<file path="config.mk">
export PLATFORM = ihp-sg13g2
export DESIGN_NAME = spi_master_gen
export DESIGN_NICKNAME = d
export VERILOG_FILES = /design/src/rtl/spi_master_gen.sv
export SDC_FILE = /design/constraint.sdc
export NUM_CORES = 1
export LEC_CHECK = 0
export BUFFER_PORTS_ARGS = -buffer_cell sg13g2_buf_2
export CAP_MARGIN = 20
export CELL_PAD_IN_SITES_DETAIL_PLACEMENT = 1
export CELL_PAD_IN_SITES_GLOBAL_PLACEMENT = 2
export CORE_MARGIN = 20
export CORE_UTILIZATION = 43
export CTS_CLUSTER_SIZE = 7
export DETAILED_ROUTE_END_ITERATION = 12
export PLACE_DENSITY_LB_ADDON = 0.1
export SLEW_MARGIN = 10
export SYNTH_ARGS = -nofsm -noshare
export SYNTH_HDL_FRONTEND = slang
export SYNTH_SLANG_ARGS = --single-unit
export TNS_END_PERCENT = 30
</file>
<file path="constraint.sdc">
create_clock -name clk -period 2.2 [get_ports clk]
set_input_delay 0.22 -clock clk [delete_from_list [all_inputs] [get_ports clk]]
set_output_delay 0.22 -clock clk [all_outputs]
set_load 0.1 [all_outputs]
</file>
<file path="src/rtl/spi_master_gen.sv">
// SPI master: one DATA_W word per start request, all CPOL/CPHA modes, MSB/LSB order, SCLK divider, abort.
// Optional feature macro: SPI_LOOPBACK_EN (latched loopback routes internal mosi into the RX sampler).
module spi_master_gen #(
    parameter int  DATA_W   = 8,
    parameter int  NUM_SS   = 4,
    parameter int  DIV_W    = 8,
    localparam int SS_IDX_W = (NUM_SS > 1) ? $clog2(NUM_SS) : 1
) (
    input  logic                clk,
    input  logic                presetn,
    input  logic                start_i,
    input  logic [DATA_W-1:0]   tx_data_i,
    input  logic [SS_IDX_W-1:0] ss_sel_i,
    input  logic                cpol_i,
    input  logic                cpha_i,
    input  logic                lsb_first_i,
    input  logic [DIV_W-1:0]    clk_div_i,
    input  logic                abort_i,
    input  logic                loopback_i,
    input  logic                miso_i,
    output logic                sclk_o,
    output logic                mosi_o,
    output logic [NUM_SS-1:0]   ss_n_o,
    output logic                busy_o,
    output logic                done_o,
    output logic [DATA_W-1:0]   rx_data_o
);
    localparam int EC_W = $clog2(2*DATA_W + 1);
    localparam int BI_W = $clog2(DATA_W);
    localparam logic [EC_W-1:0] LAST_EDGE = EC_W'(2*DATA_W - 1);

    typedef enum logic [1:0] {IDLE, SETUP, XFER, HOLD} state_t;

    state_t                state_q, state_d;
    logic [DIV_W-1:0]      cnt_q, cnt_d, div_q, div_d;
    logic [EC_W-1:0]       edge_q, edge_d;
    logic [DATA_W-1:0]     tx_q, tx_d, rxsh_q, rxsh_d, rx_q, rx_d;
    logic [SS_IDX_W-1:0]   ss_q, ss_d;
    logic                  cpol_q, cpol_d, cpha_q, cpha_d, lsb_q, lsb_d;
    logic                  sclk_q, sclk_d, mosi_q, mosi_d, done_q, done_d;
    logic                  tick, rx_bit, active;

    // Edge count e maps to word bit e/2: both sampling edges and the cpha=1 shift use edge_q,
    // the cpha=0 shift (after a trailing edge) looks one edge ahead.
    function automatic logic [BI_W-1:0] bit_pos(input logic [EC_W-1:0] e, input logic lsb);
        logic [BI_W-1:0] k;
        k = BI_W'(e >> 1);
        return lsb ? k : BI_W'(DATA_W - 1) - k;
    endfunction

`ifdef SPI_LOOPBACK_EN
    logic lb_q, lb_d;
    assign rx_bit = lb_q ? mosi_q : miso_i;
`else
    logic unused_loopback;
    assign unused_loopback = loopback_i;
    assign rx_bit          = miso_i;
`endif

    assign tick   = (cnt_q == div_q);
    assign active = (state_q != IDLE);

    always_comb begin
        state_d = state_q;
        cnt_d   = (state_q == IDLE || tick) ? '0 : cnt_q + DIV_W'(1);
        div_d   = div_q;
        edge_d  = edge_q;
        tx_d    = tx_q;
        rxsh_d  = rxsh_q;
        rx_d    = rx_q;
        ss_d    = ss_q;
        cpol_d  = cpol_q;
        cpha_d  = cpha_q;
        lsb_d   = lsb_q;
        sclk_d  = sclk_q;
        mosi_d  = mosi_q;
        done_d  = 1'b0;
`ifdef SPI_LOOPBACK_EN
        lb_d    = lb_q;
`endif
        if (abort_i) begin
            state_d = IDLE;
            sclk_d  = cpol_q;
            mosi_d  = 1'b0;
        end else begin
            unique case (state_q)
                IDLE: begin
                    sclk_d = cpol_i;
                    mosi_d = 1'b0;
                    // done_q marks the completion cycle, where a new start is not accepted
                    if (start_i && !done_q) begin
                        state_d = SETUP;
                        div_d   = clk_div_i;
                        tx_d    = tx_data_i;
                        ss_d    = ss_sel_i;
                        cpol_d  = cpol_i;
                        cpha_d  = cpha_i;
                        lsb_d   = lsb_first_i;
                        edge_d  = '0;
                        rxsh_d  = '0;
                        mosi_d  = cpha_i ? 1'b0 : tx_data_i[bit_pos('0, lsb_first_i)];
`ifdef SPI_LOOPBACK_EN
                        lb_d    = loopback_i;
`endif
                    end
                end
                SETUP: if (tick) state_d = XFER;
                XFER: if (tick) begin
                    sclk_d = ~sclk_q;
                    edge_d = edge_q + EC_W'(1);
                    // even edge_q: upcoming edge is leading
                    if (~edge_q[0] ^ cpha_q)
                        rxsh_d[bit_pos(edge_q, lsb_q)] = rx_bit;
                    else if (cpha_q)
                        mosi_d = tx_q[bit_pos(edge_q, lsb_q)];
                    else if (edge_q != LAST_EDGE)
                        mosi_d = tx_q[bit_pos(edge_q + EC_W'(1), lsb_q)];
                    if (edge_q == LAST_EDGE) state_d = HOLD;
                end
                HOLD: if (tick) begin
                    state_d = IDLE;
                    rx_d    = rxsh_q;
                    done_d  = 1'b1;
                    mosi_d  = 1'b0;
                end
                default: state_d = IDLE;
            endcase
        end
    end

    always_ff @(posedge clk or negedge presetn) begin
        if (!presetn) begin
            state_q <= IDLE;
            cnt_q   <= '0;
            div_q   <= '0;
            edge_q  <= '0;
            tx_q    <= '0;
            rxsh_q  <= '0;
            rx_q    <= '0;
            ss_q    <= '0;
            cpol_q  <= 1'b0;
            cpha_q  <= 1'b0;
            lsb_q   <= 1'b0;
            sclk_q  <= 1'b0;
            mosi_q  <= 1'b0;
            done_q  <= 1'b0;
`ifdef SPI_LOOPBACK_EN
            lb_q    <= 1'b0;
`endif
        end else begin
            state_q <= state_d;
            cnt_q   <= cnt_d;
            div_q   <= div_d;
            edge_q  <= edge_d;
            tx_q    <= tx_d;
            rxsh_q  <= rxsh_d;
            rx_q    <= rx_d;
            ss_q    <= ss_d;
            cpol_q  <= cpol_d;
            cpha_q  <= cpha_d;
            lsb_q   <= lsb_d;
            sclk_q  <= sclk_d;
            mosi_q  <= mosi_d;
            done_q  <= done_d;
`ifdef SPI_LOOPBACK_EN
            lb_q    <= lb_d;
`endif
        end
    end

    // out-of-range ss_q shifts the one-hot out entirely, leaving every select high
    assign ss_n_o    = active ? ~(NUM_SS'(1) << ss_q) : '1;
    assign sclk_o    = sclk_q;
    assign mosi_o    = mosi_q;
    assign busy_o    = active;
    assign done_o    = done_q;
    assign rx_data_o = rx_q;
endmodule

</file>
<file path="ihp-sg13g2_excerpts/config.mk">
# Excerpt of ihp-sg13g2/config.mk
# The design's config.mk overrides what is set with ?=.
export DONT_USE_CELLS += \
sg13g2_lgcp_1 \
sg13g2_sighold \
sg13g2_slgcp_1 \
sg13g2_dfrbp_2
export IO_PLACER_V ?= Metal2
export IO_PLACER_H ?= Metal3
export CORE_MARGIN ?= 17.5
export PLACE_DENSITY ?= 0.65
export MIN_ROUTING_LAYER    ?= Metal2
export MAX_ROUTING_LAYER    ?= Metal5
</file>
<file path="ihp-sg13g2_excerpts/tech.lef">
# Excerpt of ihp-sg13g2/lef/sg13g2_tech.lef
LAYER Metal2
  TYPE ROUTING ;
  DIRECTION VERTICAL ;
  PITCH 0.48 ;
  WIDTH 0.20 ;
END Metal2
LAYER Metal3
  TYPE ROUTING ;
  DIRECTION HORIZONTAL ;
  PITCH 0.42 ;
  WIDTH 0.20 ;
END Metal3
LAYER Metal4
  TYPE ROUTING ;
  DIRECTION VERTICAL ;
  PITCH 0.48 ;
  WIDTH 0.20 ;
END Metal4
LAYER Metal5
  TYPE ROUTING ;
  DIRECTION HORIZONTAL ;
  PITCH 0.42 ;
  WIDTH 0.20 ;
END Metal5
# Excerpt of ihp-sg13g2/lef/sg13g2_stdcell.lef
SITE CoreSite
  CLASS CORE ;
  SIZE 0.48 BY 3.78 ;
END CoreSite
</file>
<file path="ihp-sg13g2_excerpts/setRC.tcl">
# Excerpt of ihp-sg13g2/setRC.tcl
# kohm/um and pF/um, for estimates until the routed wires are extracted.
set_layer_rc -layer Metal2 -resistance 2.53519E-03 -capacitance 1.69121E-04
set_layer_rc -layer Metal3 -resistance 1.54329E-03 -capacitance 1.82832E-04
set_layer_rc -layer Metal4 -resistance 6.31424E-04 -capacitance 1.66454E-04
set_layer_rc -layer Metal5 -resistance 6.84051E-04 -capacitance 8.57431E-05
set_wire_rc -signal -resistance 2.07259E-03 -capacitance 1.73072E-04
set_wire_rc -clock -resistance 2.48603E-03 -capacitance 1.44812E-04
</file>
<file path="ihp-sg13g2_excerpts/cells.lib">
/* An excerpt, not the whole library; the values are those that the flow read. Cells: for some kinds
   of gate, the type with the most total area after synthesis (run 1). It also covers part of the
   worst setup path after layout (run 1). Delay tables are given for some arcs of that path, cut to
   the rows and columns near its slews and loads. Of an arc's conditions, only those that set its
   delay on the path are kept. Everything else is left out. */
/* ihp-sg13g2/lib/sg13g2_stdcell_typ_1p20V_25C.lib */
library (sg13g2_stdcell_typ_1p20V_25C) {
  delay_model : table_lookup;
  capacitive_load_unit (1,pf);
  leakage_power_unit : "1pW";
  time_unit : "1ns";
  voltage_unit : "1V";
  input_threshold_pct_fall : 50;
  input_threshold_pct_rise : 50;
  nom_temperature : 25;
  nom_voltage : 1.2;
  output_threshold_pct_fall : 50;
  output_threshold_pct_rise : 50;
  slew_lower_threshold_pct_fall : 20;
  slew_lower_threshold_pct_rise : 20;
  slew_upper_threshold_pct_fall : 80;
  slew_upper_threshold_pct_rise : 80;
  operating_conditions (sg13g2_stdcell_typ_1p20V_25C) {
    process : 1;
    temperature : 25;
    voltage : 1.2;
  }
  lu_table_template (TIMING_DELAY_7x7ds1) {
    variable_1 : input_net_transition;
    variable_2 : total_output_net_capacitance;
  }
  cell (sg13g2_a22oi_1) {
    area : 10.8486;
    cell_leakage_power : 138.865;
    pin (Y) {
      direction : "output";
      function : "!((A1*A2)+(B1*B2))";
      max_capacitance : 0.3;
    }
    pin (A1) {
      direction : "input";
      capacitance : 0.00310361;
      rise_capacitance : 0.00308057;
      fall_capacitance : 0.00312665;
    }
    pin (A2) {
      direction : "input";
      capacitance : 0.00309569;
      rise_capacitance : 0.00314706;
      fall_capacitance : 0.00304433;
    }
    pin (B1) {
      direction : "input";
      capacitance : 0.00303787;
      rise_capacitance : 0.00317505;
      fall_capacitance : 0.0029007;
    }
    pin (B2) {
      direction : "input";
      capacitance : 0.00301539;
      rise_capacitance : 0.00307879;
      fall_capacitance : 0.002952;
    }
  }
  cell (sg13g2_buf_1) {
    area : 7.2576;
    pin (X) {
      direction : "output";
      function : "A";
      max_capacitance : 0.3;
      timing () {
        related_pin : "A";
        timing_sense : positive_unate;
        timing_type : combinational;
        cell_rise (TIMING_DELAY_7x7ds1) {
          index_1 ("0.0966, 0.174, 0.3294");
          index_2 ("0.001, 0.0234, 0.039");
          values ( \
            "0.0829743, 0.149228, 0.192875", \
            "0.103788, 0.170779, 0.214343", \
            "0.132908, 0.202704, 0.246186" \
          );
        }
      }
    }
    pin (A) {
      direction : "input";
      capacitance : 0.00226339;
      rise_capacitance : 0.00229273;
      fall_capacitance : 0.00223405;
    }
  }
  cell (sg13g2_dfrbpq_1) {
    area : 48.9888;
    cell_leakage_power : 510.516;
    pin (Q) {
      direction : "output";
      function : "IQ";
      max_capacitance : 0.3;
      timing () {
        related_pin : "CLK";
        timing_sense : non_unate;
        timing_type : rising_edge;
        cell_rise (TIMING_DELAY_7x7ds1) {
          index_1 ("0.0186, 0.0966");
          index_2 ("0.0234, 0.039");
          values ( \
            "0.221556, 0.264872", \
            "0.259702, 0.303134" \
          );
        }
      }
    }
    pin (CLK) {
      direction : "input";
      capacitance : 0.00276968;
      rise_capacitance : 0.00296935;
      fall_capacitance : 0.00253673;
    }
    pin (D) {
      direction : "input";
      capacitance : 0.00141962;
      rise_capacitance : 0.00140953;
      fall_capacitance : 0.00142972;
    }
    pin (RESET_B) {
      direction : "input";
      capacitance : 0.00508666;
      rise_capacitance : 0.00509659;
      fall_capacitance : 0.00507838;
    }
    ff (IQ,IQN) {
      clear : "RESET_B'";
      clocked_on : "CLK";
      next_state : "D";
    }
  }
  cell (sg13g2_mux2_1) {
    area : 18.144;
    cell_leakage_power : 246.339;
    pin (X) {
      direction : "output";
      function : "(!S*A0)+(S*A1)";
      max_capacitance : 0.3;
    }
    pin (A0) {
      direction : "input";
      capacitance : 0.00278055;
      rise_capacitance : 0.00282301;
      fall_capacitance : 0.00273808;
    }
    pin (A1) {
      direction : "input";
      capacitance : 0.00288461;
      rise_capacitance : 0.0029269;
      fall_capacitance : 0.00284232;
    }
    pin (S) {
      direction : "input";
      capacitance : 0.00505031;
      rise_capacitance : 0.00509659;
      fall_capacitance : 0.00500403;
    }
  }
  cell (sg13g2_nand3_1) {
    area : 9.072;
    pin (Y) {
      direction : "output";
      function : "!(A*B*C)";
      max_capacitance : 0.3;
      timing () {
        related_pin : "B";
        timing_sense : negative_unate;
        timing_type : combinational;
        cell_fall (TIMING_DELAY_7x7ds1) {
          index_1 ("0.0186, 0.0966, 0.174");
          index_2 ("0.039, 0.0648");
          values ( \
            "0.281644, 0.435409", \
            "0.316535, 0.470481", \
            "0.349713, 0.504202" \
          );
        }
      }
    }
    pin (A) {
      direction : "input";
      capacitance : 0.00287977;
      rise_capacitance : 0.00291574;
      fall_capacitance : 0.0028438;
    }
    pin (B) {
      direction : "input";
      capacitance : 0.00300949;
      rise_capacitance : 0.00311491;
      fall_capacitance : 0.00290407;
    }
    pin (C) {
      direction : "input";
      capacitance : 0.00297917;
      rise_capacitance : 0.00310025;
      fall_capacitance : 0.00285809;
    }
  }
  cell (sg13g2_nor2_2) {
    area : 10.8864;
    pin (Y) {
      direction : "output";
      function : "!(A+B)";
      max_capacitance : 0.3;
      timing () {
        related_pin : "B";
        timing_sense : negative_unate;
        timing_type : combinational;
        cell_rise (TIMING_DELAY_7x7ds1) {
          index_1 ("0.0966, 0.174");
          index_2 ("0.001, 0.0234, 0.039");
          values ( \
            "0.0515849, 0.133242, 0.179925", \
            "0.062146, 0.161613, 0.212425" \
          );
        }
      }
    }
    pin (A) {
      direction : "input";
      capacitance : 0.00580332;
      rise_capacitance : 0.0057576;
      fall_capacitance : 0.00584904;
    }
    pin (B) {
      direction : "input";
      capacitance : 0.00560432;
      rise_capacitance : 0.00575112;
      fall_capacitance : 0.00545751;
    }
  }
  cell (sg13g2_o21ai_1) {
    area : 9.072;
    cell_leakage_power : 126.64;
    pin (Y) {
      direction : "output";
      function : "!((A1+A2)*B1)";
      max_capacitance : 0.3;
      timing () {
        related_pin : "A1";
        timing_sense : negative_unate;
        timing_type : combinational;
        cell_rise (TIMING_DELAY_7x7ds1) {
          index_1 ("0.3294, 0.6408");
          index_2 ("0.001, 0.0234");
          values ( \
            "0.14018, 0.334521", \
            "0.177062, 0.419033" \
          );
        }
      }
    }
    pin (A1) {
      direction : "input";
      capacitance : 0.00337155;
      rise_capacitance : 0.00346418;
      fall_capacitance : 0.00327892;
    }
    pin (A2) {
      direction : "input";
      capacitance : 0.0033406;
      rise_capacitance : 0.00352754;
      fall_capacitance : 0.00315366;
    }
    pin (B1) {
      direction : "input";
      capacitance : 0.00320963;
      rise_capacitance : 0.00329962;
      fall_capacitance : 0.00311964;
    }
  }
  cell (sg13g2_xnor2_1) {
    area : 14.5152;
    cell_leakage_power : 194.767;
    pin (Y) {
      direction : "output";
      function : "!(A^B)";
      max_capacitance : 0.3;
      timing () {
        related_pin : "A";
        timing_sense : positive_unate;
        timing_type : combinational;
        when : "B";
        cell_rise (TIMING_DELAY_7x7ds1) {
          index_1 ("0.0186, 0.0966, 0.174, 0.3294");
          index_2 ("0.001, 0.0234");
          values ( \
            "0.0729248, 0.140903", \
            "0.10391, 0.172873", \
            "0.125105, 0.195179", \
            "0.155739, 0.228027" \
          );
        }
      }
    }
    pin (A) {
      direction : "input";
      capacitance : 0.00562179;
      rise_capacitance : 0.00565498;
      fall_capacitance : 0.0055886;
    }
    pin (B) {
      direction : "input";
      capacitance : 0.00508831;
      rise_capacitance : 0.00510961;
      fall_capacitance : 0.00506701;
    }
  }
}
</file>
* Word-level counts from Yosys, hierarchy flattened
Cells that the tools add are included.
Storage, ports and cells: input port bits 27, output and inout port bits 16, register bits after elaboration 55
Operators by class: magnitude comparators 4, bitwise operators 5, $add $sub $neg 4, reduce and logical (&&, ||, !) cells 16, shifts and indexed selects 1, eq/ne operators 16, muxes and demuxes 43
Operators with widths (number):
- 8-bit two-way mux | 4
- 1-bit two-way mux | 17
- 8-bit case mux with 2 select lines | 1
- 3-bit != test, second input constant | 5
- 5-bit AND reduction | 3
- 3-bit by 4-bit < comparator with 1-bit output, second input constant | 3
- 2-bit two-way mux | 6
- 5-bit two-way mux | 2
- 5-bit case mux with 2 select lines | 1
- 1-bit binary-select mux with 3-bit select | 3
- 3-bit two-way mux | 3
- 8-bit by 1-bit adder with 8-bit output, second input constant | 1
- 8-bit bitwise mux | 1
- 8-bit equality test | 1
- 2-bit case mux with 4 select lines | 1
- 3-bit AND reduction | 2
- 3-bit subtractor, first input constant | 2
- 5-bit by 1-bit adder with 5-bit output, second input constant | 1
- 5-bit by 4-bit equality test with 1-bit output, second input constant | 1
- 5-bit by 4-bit != test with 1-bit output, second input constant | 1
- 2-bit equality test, second input constant | 2
- 4-bit two-way mux | 1
- 2-bit != test, second input constant | 2
- 4-bit != test, second input constant | 1
- other kinds (20) | 24

* Longest topological paths before layout
Gate-level depths: netlist (run 1).
word-level depth 11, mapped depth 9, depth with buffers taken out 6

* Least setup slack after synthesis (run 1)
No wires, ideal clock.
path kind reg-to-output, from register state_q[1], to output ss_n_o[2], slack 0.696 ns, arrival time 1.284 ns, required time 1.980 ns, path buffers 1, stages on the path, launching flop included 5, cells stage by stage dfrbpq_1 -> buf_4 -> nor2_2 -> inv_2 -> nand3b_1
On the way: word-level cells in the longest chain between the ends 2
Ends and longest elaborated chain:
- start: declaration | line 34 | state_t state_q, state_d;
- start signal: assignment | line 151 | state_q <= state_d;
- 2-bit nonzero test | line 61 | assign active = (state_q != IDLE);
- named net busy_o | line 24 | output logic busy_o,
- 4-bit two-way mux | line 172 | assign ss_n_o = active ? ~(NUM_SS'(1) << ss_q) : '1;
- end: declaration | line 23 | output logic [NUM_SS-1:0] ss_n_o,
The timed path passes the listed nets, and every way through them passes these cells.

* Final worst setup path (run 1)
from register cnt_q[0], to register rxsh_q[0]
On the way: word-level cells in the longest chain between the ends 3
Ends and longest elaborated chain:
- start: declaration | line 35 | logic [DIV_W-1:0] cnt_q, cnt_d, div_q, div_d;
- start signal: assignment | line 152 | cnt_q <= cnt_d;
- 8-bit equality test | line 60 | assign tick = (cnt_q == div_q);
- 2-bit != test (no line)
- 5-bit AND reduction (no line)
- end signal: assignment | line 156 | rxsh_q <= rxsh_d;
- end: declaration | line 37 | logic [DATA_W-1:0] tx_q, tx_d, rxsh_q, rxsh_d, rx_q, rx_d;
No other way between the ends. A chain may end at the register's enable or synchronous reset.

* The excerpt's cells in the synthesized netlist (run 1)
Instances and area:
- dfrbpq_1 | number 55, area of all instances 2694.4 sq um
- mux2_1 | number 31, area of all instances 562.5 sq um
- o21ai_1 | number 33, area of all instances 299.4 sq um
- xnor2_1 | number 16, area of all instances 232.2 sq um
- a22oi_1 | number 16, area of all instances 173.6 sq um
- nand3_1 | number 6, area of all instances 54.4 sq um
- buf_1 | number 4, area of all instances 29.0 sq um
- nor2_2 | number 2, area of all instances 21.8 sq um
- types not in the excerpt (21) | number 141, area of all instances 1404.3 sq um
- all cells | number 304, area of all instances 5471.6 sq um

* Worst setup path after layout (run 1), arc by arc
Loads are pin plus wire capacitance. Wire resistance can move a delay away from a plain table lookup.
Start of the path: path kind reg-to-reg, launch clock arrival 0.2348 ns
Arcs:
- dfrbpq_1 | pins CLK->Q, edge in and out rise->rise, input wire delay 0.0000 ns, slew at the input 0.0480 ns, load capacitance 0.0266 pF, cell delay 0.2447 ns
- xnor2_1 | pins A->Y, edge in and out rise->rise, input wire delay 0.0004 ns, slew at the input 0.1138 ns, load capacitance 0.0082 pF, cell delay 0.1308 ns
- nand4_1 | pins D->Y, edge in and out rise->fall, input wire delay 0.0001 ns, slew at the input 0.1005 ns, load capacitance 0.0116 pF, cell delay 0.1954 ns
- nor2_2 | pins B->Y, edge in and out fall->rise, input wire delay 0.0001 ns, slew at the input 0.1599 ns, load capacitance 0.0226 pF, cell delay 0.1530 ns
- buf_1 | pins A->X, edge in and out rise->rise, input wire delay 0.0001 ns, slew at the input 0.1305 ns, load capacitance 0.0272 pF, cell delay 0.1689 ns
- nand3_1 | pins B->Y, edge in and out rise->fall, input wire delay 0.0006 ns, slew at the input 0.1172 ns, load capacitance 0.0413 pF, cell delay 0.3382 ns
- o21ai_1 | pins A1->Y, edge in and out fall->rise, input wire delay 0.0012 ns, slew at the input 0.3559 ns, load capacitance 0.0041 pF, cell delay 0.1705 ns
End of the path: arrival time 1.6388 ns, required time 2.2946 ns, slack 0.6558 ns

==> summary.md, run 1 <==
| Metric | Value |
|---|---|
| Worst setup SP type | `flip-flop` |
| GRT Residual Overflow | `0` |
| Tmin final | `1.54 ns` |
| Post-DP HPWL | `7970 um` |
| Area growth, synth to finish | `9.55%` |
| Layout cell share with drive strength beyond 1 | `14.8%` |
| RSZ-0062 raised after global routing | `false` |
| Root Driver | `buf_4` |
| Worst slew pin tran | `0.356 ns` |
| Dpl cell area | `5860 um^2` |
| Fmax | `648 MHz` |
| Slew headroom | `85.8%` |
| Worst path top cell family by delay | `simple AND/OR/NAND/NOR gates` |
| HP Class | `in -> reg` |
| Fin cells | `365` |
| Initial antenna violation count | `0` |
| Initial Util | `44.4%` |
| Top-count cell post-synth | `dfrbpq_1` |
| CP max-delay cell | `nand3_1` |
| Mapped Area | `5470 um^2` |
| Die area | `23400 um^2` |
| Fin. Hold Viols | `0` |
| CP endpoint kind | `flip-flop` |
| Antenna Cells | `0` |
| Final TNS setup | `0 ns` |
| Sequential share of the synthesized area | `49.2%` |
| Syn Area/Cell | `18.0 um^2` |
| TritonRoute pass-1 iters | `4` |
| Kind of critical path | `reg -> reg` |
| Clk_skew | `0.00711 ns` |
| Synth area leaders | `dfrbpq_1, mux2_1, o21ai_1` |
| Worst vdd ir | `2970 uV` |
| H-tree depth | `3` |
| Buf/Inv on CP | `1` |
| Final setup violation count | `0` |
| Global-route wire length before repair | `16500 um` |
| Tcrit/Tclk final | `70.2%` |
| Initial drt markers | `86` |
| Port Buffers | `41` |
| TritonCTS Sinks | `55` |
| Pins over their fanout limit | `0` |
| Synth Warn # | `1` |
| Placed insts | `355` |
| Chip height | `153 um` |
| Cell variety after synth | `29` |
| Yosys top cell area share | `49.2%` |
| Tap cells | `0` |
| Max cap viols | `0` |
| Antenna Violating Nets Remaining | `0` |
| Crit path largest cell delay | `0.34 ns` |
| Routability congestion estimate | `0.507` |
| Num ports | `43` |
| Worst path required time | `2.29 ns` |
| PwrDens | `362 nW/um^2` |
| Hold slack | `0.134 ns` |
| Syn Inst Count | `304` |
| WL per Instance | `27.6 um` |
| Placeable Area | `12300 um^2` |
| CTS tree | `done` |
| Largest net degree at the start of global routing | `9` |
| Syn_nets | `331` |
| Dominant cell type by area after synthesis | `dfrbpq_1` |
| Drt drc | `0` |
| Row Count | `29` |
| Die width | `153 um` |
| Resized Gates After CTS | `0` |
| Crit-path cells | `xnor2_1, nand4_1, nor2_2, buf_1, nand3_1, o21ai_1` |
| Global Route Usage Sum | `6.14%` |
| Final Total Pwr | `0.00217 W` |
| Vias/cell | `6.26` |
| Clk pin slew, worst setup/hold paths | `0.05 ns` |
| Count of pins over their slew limit | `0` |
| Leakage | `389 nW` |
| Post-CTS setup repair buffer count | `0` |
| Vias post-DR | `2285` |
| Yosys reg bits | `55` |
| Design area | `5990 um^2` |
| Total wire length | `10100 um` |
| Total CTS buffers | `9` |
| Fin nets | `393` |
| Clock buffer depth | `2` |
| Crit path arrival time | `1.64 ns` |
| Most used DFF post-synth | `dfrbpq_1` |
| Outcome | `finished clean` |
| Max FO, Critical Path | `8` |
| Top post-synthesis cells by count | `dfrbpq_1, o21ai_1, mux2_1` |
| Post-CTS Hold Buffers | `0` |
| Vias in the first global route | `2530` |
| Clk Latency, worst-skew pair | `0.24 ns` |
-- area by class of cell --
class / instances / area (um^2)
clock buffer: 9 / 131
clock inverter: 1 / 5.44
fill: 831 / 6320
inverter: 11 / 61.7
multi-input combinational: 220 / 2530
sequential: 55 / 2690
timing repair buffer: 69 / 575
-- layer usage --
metal	global-route usage [%]	wire length [um]
Metal2	15.3	5300
Metal4	0	29
Metal5	0	0
Metal3	9.87	4750
-- cells in the final DEF (no fill, tap or decap) --
master / count
dfrbpq_1: 55
buf_2: 41
o21ai_1: 33
mux2_1: 31
buf_1: 28
nand2_1: 18
nor2b_1: 17
xnor2_1: 16
a22oi_1: 16
nor2_1: 12
and2_1: 12
inv_1: 11
nor3_1: 11
or2_1: 9
buf_4: 9
a21oi_1: 7
nand3_1: 6
a221oi_1: 6
xor2_1: 5
nand3b_1: 4
nand2b_1: 4
nand4_1: 3
mux4_1: 3
nor2_2: 2
or3_1: 2
inv_2: 1
a21oi_2: 1
nor4_1: 1
and3_1: 1
-- where the power goes --
| part | switching [W] | internal [W] |
|---|---|---|
| Combinational | 0.000160 | 0.000138 |
| Clock | 0.000210 | 0.000152 |
| Sequential | 0.0000552 | 0.00145 |
| Total | 0.000425 | 0.00174 |
-- cells by family after synthesis --
logic type | share of synthesized area (%)
and+or+nand+nor | 16.6
AOI/OAI and AO/OA | 11.7
buffers and inverters | 4.58
DFF | 49.2
xor gates and xnor gates | 5.57
muxes | 12.4
-- worst paths after layout --
kind / from / to / slack, ns / cells after the start
setup reg to reg: cnt_q[0] / rxsh_q[0] / 0.66 / 6
hold reg to reg: rxsh_q[1] / rxsh_q[1] / 0.30 / 2
min in group asynchronous: presetn / rxsh_q[6] / 0.20 / 1
setup / recovery: cnt_q[0] / rxsh_q[0] / 0.66 / 6
max in group asynchronous: presetn / cnt_q[1] / 1.43 / 3
hold / removal: tx_data_i[4] / tx_q[4] / 0.13 / 3
-- sequential cells by signal (all words and copies together), names as in the netlist --
register / flops
cnt_q: 8
cpha_q: 1
cpol_q: 1
div_q: 8
done_o: 1
edge_q: 5
lsb_q: 1
mosi_o: 1
rx_data_o: 8
rxsh_q: 8
sclk_o: 1
ss_q: 2
state_q: 2
tx_q: 8
-- worst reg2reg max path: cells and delay by family, from the launching register on --
family          cells  stage delay (ns)
xor+xnor            1             0.13
flops               1             0.24
compound gates      1             0.17
buf+inv             1             0.17
simple gates        3             0.69
-- stage by stage --
stage / setup slack (ns) / utilization [%]
detailed placement: 0.624 / 47.6
finish: 0.656 / 48.7
floorplan: 0.696 / -
CTS: 0.596 / 48.7
global route: 0.471 / 48.7
global placement: 0.659 / 47.6
No activity file was read; power rests on OpenSTA's default activity.
==> run 2: changes to the inputs <==
--- a/config.mk
+++ b/config.mk
@@ -5,12 +5,13 @@
 export SDC_FILE = /design/constraint.sdc
 export NUM_CORES = 1
 export LEC_CHECK = 0
+export ABC_AREA = 1
 export BUFFER_PORTS_ARGS = -buffer_cell sg13g2_buf_2
 export CAP_MARGIN = 20
 export CELL_PAD_IN_SITES_DETAIL_PLACEMENT = 1
 export CELL_PAD_IN_SITES_GLOBAL_PLACEMENT = 2
 export CORE_MARGIN = 20
-export CORE_UTILIZATION = 43
+export CORE_UTILIZATION = 38
 export CTS_CLUSTER_SIZE = 7
 export DETAILED_ROUTE_END_ITERATION = 12
 export PLACE_DENSITY_LB_ADDON = 0.1
==> constraint.sdc (replaced) <==
create_clock -name clk -period 1.6 [get_ports clk]
set_input_delay 0.16 -clock clk [delete_from_list [all_inputs] [get_ports clk]]
set_output_delay 0.16 -clock clk [all_outputs]
set_load 0.1 [all_outputs]
==> run 2 against run 1 <==
  * Sequential power increased by 79%
  * Critical path type unchanged
  * Design area decreased by 5.7%
  * Worst hold slack got worse by 0.037 ns
  * Maximum frequency is 8.6% higher
  * Clock skew decreased by 0.00063 ns
  * Worst setup slack got worse by 0.48 ns
  * Clock power is 37% higher
  * Register-to-register slack lost 0.48 ns
  * Synthesized cell count stayed put
  * Global-route usage shrank 0.66 points
  * Core utilization decreased by 3.5 points
  * Largest cell class unchanged
  * Wire length decreased by 8.7%
==> summary.md, run 2 <==
| Metric | Value |
|---|---|
| Tcrit/Tclk final | `88.9% (+19 points)` |
| Commonest non-fill, non-tap cells in the layout | `nand2_1, dfrbpq_1, buf_2` |
| Chip height | `155 um (+1.2%)` |
| Max FO, Critical Path | `8 (unchanged)` |
| Most used DFF post-synth | `dfrbpq_1` |
| Post-CTS Hold Buffers | `0 (unchanged)` |
| Row Count | `29 (unchanged)` |
| Worst path required time | `1.71 ns (-0.58 ns)` |
| Placeable Area | `12500 um^2 (+1.7%)` |
| Tmin final | `1.42 ns (-0.122 ns)` |
| Post-Place Setup Slack | `0.150 ns (-0.474 ns)` |
| CP endpoint kind | `flip-flop` |
| Initial antenna violation count | `0 (unchanged)` |
| Kind of critical path | `reg -> reg` |
| Root Driver | `buf_4` |
| Top post-synthesis cells by count | `nand2_1, dfrbpq_1, inv_1` |
| Pins over their fanout limit | `0 (unchanged)` |
| Num ports | `43 (unchanged)` |
| Outcome | `finished clean` |
| Crit path arrival time | `1.53 ns (-0.11 ns)` |
| Placed insts | `363 (+2.3%)` |
| Cell variety after synth | `21 (-28%)` |
| Clk pin slew, worst setup/hold paths | `0.05 ns (about the same)` |
| Vias in the first global route | `2358 (-6.8%)` |
| Fin cells | `374 (+2.5%)` |
| Slack of the critical path | `0.178 ns (-0.478 ns)` |
| Hold slack | `0.0974 ns (-0.0369 ns)` |
| PwrDens | `870 nW/um^2 (+140%)` |
| Syn Area/Cell | `16.4 um^2 (-8.8%)` |
| Vias/cell | `5.70 (-8.9%)` |
| Clock buffer depth | `2 (unchanged)` |
| Count of pins over their slew limit | `0 (unchanged)` |
| H-tree depth | `3 (unchanged)` |
| Vias post-DR | `2132 (-6.7%)` |
| Slew headroom | `89.8% (+4.0 points)` |
| Post-DP HPWL | `7310 um (-8.3%)` |
| Final Total Pwr | `0.00492 W (+130%)` |
| Antenna Cells | `0 (unchanged)` |
| Dominant cell type by area after synthesis | `dfrbpq_1` |
| Worst setup SP type | `flip-flop` |
| Post-synthesis mux area share | `7.63% (-4.7 points)` |
| Simple-Gate Fraction of Synth Area | `22.7% (+6.1 points)` |
| Final setup violation count | `0 (unchanged)` |
| Clk Latency, worst-skew pair | `0.24 ns (about the same)` |
| Global-route wire length before repair | `14700 um (-10%)` |
| Die width | `155 um (+1.2%)` |
| RSZ-0062 raised after global routing | `true` |
| WL per Instance | `24.6 um (-11%)` |
| CTS tree | `done` |
| Clk_skew | `0.00648 ns (-0.000629 ns)` |
| Fill cells | `856 (+3.0%)` |
| TritonRoute pass-1 iters | `4 (unchanged)` |
| Sequential share of the synthesized area | `54.0% (+4.7 points)` |
| Total wire length | `9210 um (-8.7%)` |
| Drt drc | `0 (unchanged)` |
| Top-count cell post-synth | `nand2_1` |
| Initial drt markers | `60 (-30%)` |
| Syn Inst Count | `304 (unchanged)` |
| Compound-gate portion of the synthesized area | `7.20% (-4.5 points)` |
| GRT Residual Overflow | `0 (unchanged)` |
| Yosys reg bits | `55 (unchanged)` |
| Yosys top cell area share | `54.0% (+4.7 points)` |
| HP Class | `in -> reg` |
| Fmax | `703 MHz (+8.6%)` |
| Leakage | `423 nW (+8.8%)` |
| Synth Warn # | `1 (unchanged)` |
| Max cap viols | `0 (unchanged)` |
| Combinational family with the most area after synthesis | `simple AND/OR/NAND/NOR gates` |
| Largest net degree at the start of global routing | `9 (unchanged)` |
| Synth area leaders | `dfrbpq_1, nand2_1, mux2_1` |
| Port Buffers | `41 (unchanged)` |
| Xor/xnor share of the synthesized area | `4.36% (-1.2 points)` |
| TritonCTS Sinks | `55 (unchanged)` |
| Tap cells | `0 (unchanged)` |
| Die area | `23900 um^2 (+2.4%)` |
| Fin. Hold Viols | `0 (unchanged)` |
| Final TNS setup | `0 ns (unchanged)` |
| Initial Util | `39.9% (-4.6 points)` |
| Fin nets | `402 (+2.3%)` |
| Syn_nets | `331 (unchanged)` |
| Area growth, synth to finish | `13.3%` |
| Routability congestion estimate | `0.497 (-1.9%)` |
| Global Route Usage Sum | `5.48% (-0.66 points)` |
| Worst vdd ir | `7120 uV (+140%)` |
| Total CTS buffers | `9 (unchanged)` |
| Antenna Violating Nets Remaining | `0 (unchanged)` |
| Mapped Area | `4990 um^2 (-8.8%)` |
| Worst slew pin tran | `0.255 ns (-0.101 ns)` |
| Layout cell share with drive strength beyond 1 | `17.6% (+2.9 points)` |
| Commonest non-fill, non-tap cell in the layout | `nand2_1` |
==> run 2: cell count changes in the layout (fill, tap and decap cells not counted), sizes merged, moves of 6 or more <==
cell    delta
a21oi      +7
a221oi     -6
a22oi     -15
and2      -12
inv       +20
mux2      -10
nand2     +45
nand3     +18
nor2      +13
nor2b     -13
nor3       +6
o21ai     -11
or2        -9
xnor2      -9
==> run 2: cell families after synthesis <==
family,count (synthesis)
compound gates,39
xor+xnor,15
buf+inv,36
flops,55
mux,21
simple gates,138
==> run 2: what timing repair did <==
item,in CTS,in global routing
gates resized for setup,0,3
endpoints found under the setup margin,0,3
setup buffers,0,1
hold endpoints to repair,0,0
==> run 2: worst paths after layout <==
path / startpoint / endpoint / slack [ns] / cells after the start
min: ss_sel_i[1] / ss_q[1] / 0.1 / 3
min in group asynchronous: presetn / tx_q[3] / 0.15 / 1
max: cnt_q[5] / rxsh_q[3] / 0.18 / 11
max reg2reg: cnt_q[5] / rxsh_q[3] / 0.18 / 11
max in group asynchronous: presetn / rx_data_o[3] / 0.98 / 3
min reg2reg: rx_data_o[3] / rx_data_o[3] / 0.30 / 2
==> run 2: report_power, final <==
part           switching [W]  internal, W
combinational        0.00113     0.000592
sequential          0.000222      0.00248
clock               0.000286     0.000210
total                0.00164      0.00328
==> run 2: area by class of cell <==
class / count / area [um^2] / area share [%]
sequential: 55 / 2700 / 47.7
timing repair buffer: 65 / 553 / 9.79
clock buffer: 9 / 131 / 2.31
inverter: 31 / 169 / 2.98
clock inverter: 1 / 5.44 / 0.0962
multi-input combinational: 213 / 2100 / 37.2
==> run 2: per-stage QoR <==
stage	util, %	instance area [um^2]
2_1_floorplan	-	5000
3_3_place_gp	43.9	5500
3_5_place_dp	43.9	5500
4_1_cts	45.0	5640
5_1_grt	45.2	5660
6_report	45.2	5660
==> run 2: critical path: stages, from the launching register on <==
cell	delay, ns
dfrbpq_1	0.21
xnor2_1	0.11
nand2_1	0.08
nor3_2	0.10
nand2_2	0.10
nor2_2	0.07
nand2_2	0.10
nand2_2	0.08
nand2_2	0.08
nor3_2	0.22
nand2_1	0.10
o21ai_1	0.05
==> run 2: per-layer routing <==
metal / vias to the layer above / global-route usage [%] / wire (um)
Metal5: - / 0 / 0
Metal4: 0 / 0 / 82
Metal3: 11 / 9.12 / 4240
Metal2: 939 / 13.3 / 4890
Metal1: 1182 / - / -
==> run 3: changes to the inputs <==
--- a/config.mk
+++ b/config.mk
@@ -8,13 +8,13 @@
 export ABC_AREA = 1
 export BUFFER_PORTS_ARGS = -buffer_cell sg13g2_buf_2
 export CAP_MARGIN = 20
-export CELL_PAD_IN_SITES_DETAIL_PLACEMENT = 1
-export CELL_PAD_IN_SITES_GLOBAL_PLACEMENT = 2
 export CORE_MARGIN = 20
-export CORE_UTILIZATION = 38
+export CORE_UTILIZATION = 57
+export CTS_CLUSTER_DIAMETER = 30
 export CTS_CLUSTER_SIZE = 7
 export DETAILED_ROUTE_END_ITERATION = 12
-export PLACE_DENSITY_LB_ADDON = 0.1
+export GPL_TIMING_DRIVEN = 0
+export PLACE_DENSITY = 0.82
 export SLEW_MARGIN = 10
 export SYNTH_ARGS = -nofsm -noshare
 export SYNTH_HDL_FRONTEND = slang
==> run 3 against run 2 <==
  * Worst hold slack got worse by 0.0028 ns
  * Power increased by 0.15%
  * First-iteration DRC count up 50%
  * Worst setup slack worse by 0.089 ns
  * Critical endpoint is now rxsh_q[4]
  * Largest power group unchanged
==> summary.md, run 3 (same netlist as run 2, synthesis figures left out) <==
| Metric | Value |
|---|---|
| Clk Latency, worst-skew pair | `0.24 ns (about the same)` |
| Largest net degree at the start of global routing | `9 (unchanged)` |
| Most used cell, CP | `nand2_2` |
| Num ports | `43 (unchanged)` |
| Metal4 GRT Util | `0% (unchanged)` |
| Clk pin slew, worst setup/hold paths | `0.05 ns (about the same)` |
| Worst Hold End | `tx_q[4]` |
| Leakage | `206 nW (-51%)` |
| TritonCTS Sinks | `55 (unchanged)` |
| Outcome | `finished clean` |
| Slew headroom | `89.7% (-0.14 points)` |
| Row Count | `24 (-17%)` |
| Initial drt markers | `90 (+50%)` |
| Critical R2R Capture | `rxsh_q[4]` |
| Metal3 Usage GRT | `10.7% (+1.6 points)` |
| Antenna Violating Nets Remaining | `0 (unchanged)` |
| Final setup violation count | `0 (unchanged)` |
| Count of pins over their slew limit | `0 (unchanged)` |
| Tmin final | `1.51 ns (+0.0890 ns)` |
| Chip height | `134 um (-14%)` |
| Clock buffer depth | `2 (unchanged)` |
| Area growth, synth to finish | `13.7%` |
| Total wire length | `8730 um (-5.2%)` |
| Slack of the critical path | `0.0892 ns (-0.0890 ns)` |
| Root Driver | `buf_4` |
| Worst Hold Path Cells | `3 (unchanged)` |
| Initial antenna violation count | `0 (unchanged)` |
| Final TNS setup | `0 ns (unchanged)` |
| Commonest non-fill, non-tap cell in the layout | `nand2_1` |
| HP Class | `in -> reg` |
| Post-Place Setup Slack | `-0.0497 ns (-0.200 ns)` |
| Worst hold start | `tx_data_i[4]` |
| Tcrit/Tclk final | `94.4% (+5.6 points)` |
| Fmax | `662 MHz (-5.9%)` |
| R2R Setup Slk | `0.09 ns (-0.09 ns)` |
| Tap cells | `0 (unchanged)` |
| Crit-path cells | `xnor2_1, nand2_1, nor3_2, nand2_2, nor2_2, nand2_2, nand2_2, nand2_2, buf_2, nor3_2, buf_8, nand2b_1, o21ai_1` |
| TritonRoute pass-1 iters | `5 (+1)` |
| Max cap viols | `0 (unchanged)` |
| Layout cell share with drive strength beyond 1 | `17.9% (+0.27 points)` |
| Crit path arrival time | `1.62 ns (+0.09 ns)` |
| Drt drc | `0 (unchanged)` |
| Vias in the first global route | `2314 (-1.9%)` |
| Fin. Hold Viols | `0 (unchanged)` |
| Worst slew pin tran | `0.259 ns (+0.00349 ns)` |
| Total CTS buffers | `9 (unchanged)` |
| Fill cells | `408 (-52%)` |
| Vias post-DR | `2201 (+3.2%)` |
| PwrDens | `868 nW/um^2 (-0.23%)` |
| Worst path required time | `1.71 ns (about the same)` |
| Placeable Area | `8450 um^2 (-33%)` |
| Kind of critical path | `reg -> reg` |
| Max FO, Critical Path | `8 (unchanged)` |
| Die width | `134 um (-14%)` |
| Worst setup SP type | `flip-flop` |
| Top Usage Layer GRT | `Metal2` |
| Global Route Usage Sum | `7.11% (+1.6 points)` |
| Initial Util | `59.1% (+19 points)` |
| Die area | `17800 um^2 (-25%)` |
| Clk_skew | `0.00715 ns (+0.000671 ns)` |
| GRT Residual Overflow | `0 (unchanged)` |
| H-tree depth | `3 (unchanged)` |
| Fin nets | `402 (unchanged)` |
| CP endpoint kind | `flip-flop` |
| Vias/cell | `5.89 (+3.2%)` |
| Pins over their fanout limit | `0 (unchanged)` |
| WL per Instance | `23.3 um (-5.2%)` |
| Routability congestion estimate | `0.507 (+1.8%)` |
| Port Buffers | `41 (unchanged)` |
| Metal2 Use GR | `18.8% (+5.5 points)` |
| CP max-delay cell | `dfrbpq_1` |
| Global-route wire length before repair | `14000 um (-5.0%)` |
| Crit path largest cell delay | `0.22 ns (about the same)` |
| Critical R2R Launch | `cnt_q[7]` |
| FF-to-FF path depth | `13 (+2)` |
| Antenna Cells | `0 (unchanged)` |
| Post-DP HPWL | `6740 um (-7.8%)` |
| CTS tree | `done` |
| Worst vdd ir | `12000 uV (+68%)` |
| RSZ-0062 raised after global routing | `true` |
| Commonest non-fill, non-tap cells in the layout | `nand2_1, dfrbpq_1, buf_2` |
-- run 3: area by class of cell --
cell class / instances / area [um^2] / share of cell area, %
flip-flops and latches: 55 / 2700 / 47.5
multi-input cells: 213 / 2110 / 37.1
repair buffers: 60 / 530 / 9.33
inverters: 31 / 169 / 2.97
clock buffers: 9 / 131 / 2.30
plain buffers: 5 / 38.1 / 0.671
clock inverters: 1 / 5.44 / 0.0959
-- run 3: power by group --
group          internal (W)  switching, W  total, W
combinational      0.000593       0.00115   0.00174
clock              0.000209      0.000285  0.000494
sequential          0.00248      0.000213   0.00269
total               0.00328       0.00165   0.00493
-- run 3: worst max path at each step --
stage / startpoint / end / slack, ns
2_1_floorplan: done_o / tx_q[3] / 0.20
3_3_place_gp: cnt_q[5] / rxsh_q[4] / 0.14
3_5_place_dp: start_i / tx_q[2] / -0.05
4_1_cts: cnt_q[6] / rxsh_q[3] / 0.008
5_1_grt: state_q[0] / edge_q[4] / -0.006
6_report: cnt_q[7] / rxsh_q[4] / 0.09
-- run 3: metal layers --
layer | wire length, um | share of wire [%] | up-vias
Metal1 | - | - | 1183
Metal2 | 4830 | 55 | 979
Metal3 | 3760 | 43 | 39
Metal4 | 139 | 1.6 | 0
Metal5 | 0 | 0 | -
-- run 3: repair_timing --
action,4_1_cts,5_1_grt
setup buffers,0,2
hold buffers,0,0
pin swaps,0,1
setup endpoints to repair,16,17
resized for setup,2,4
-- run 3: stage by stage --
step                      total power, W  cells  area [um^2]  utilization (%)  hold WS, ns
final                            0.00493    374         5680             67.2       0.0947
after global placement           0.00432    345         5370             63.5        0.276
after CTS                        0.00492    372         5640             66.7       0.0860
after floorplan                  0.00400    304         5000                -        0.257
after global routing             0.00517    374         5680             67.2       0.0735
after detailed placement         0.00442    362         5490             65.0        0.282
-- run 3: critical path, delay by kind of cell, from the launching register on --
kind | cells | cell delay, ns
AO/OA/AOI/OAI | 1 | 0.04
XOR/XNOR | 1 | 0.11
AND/OR/NAND/NOR | 9 | 0.77
buffers and inverters | 2 | 0.24
flip-flops | 1 | 0.22
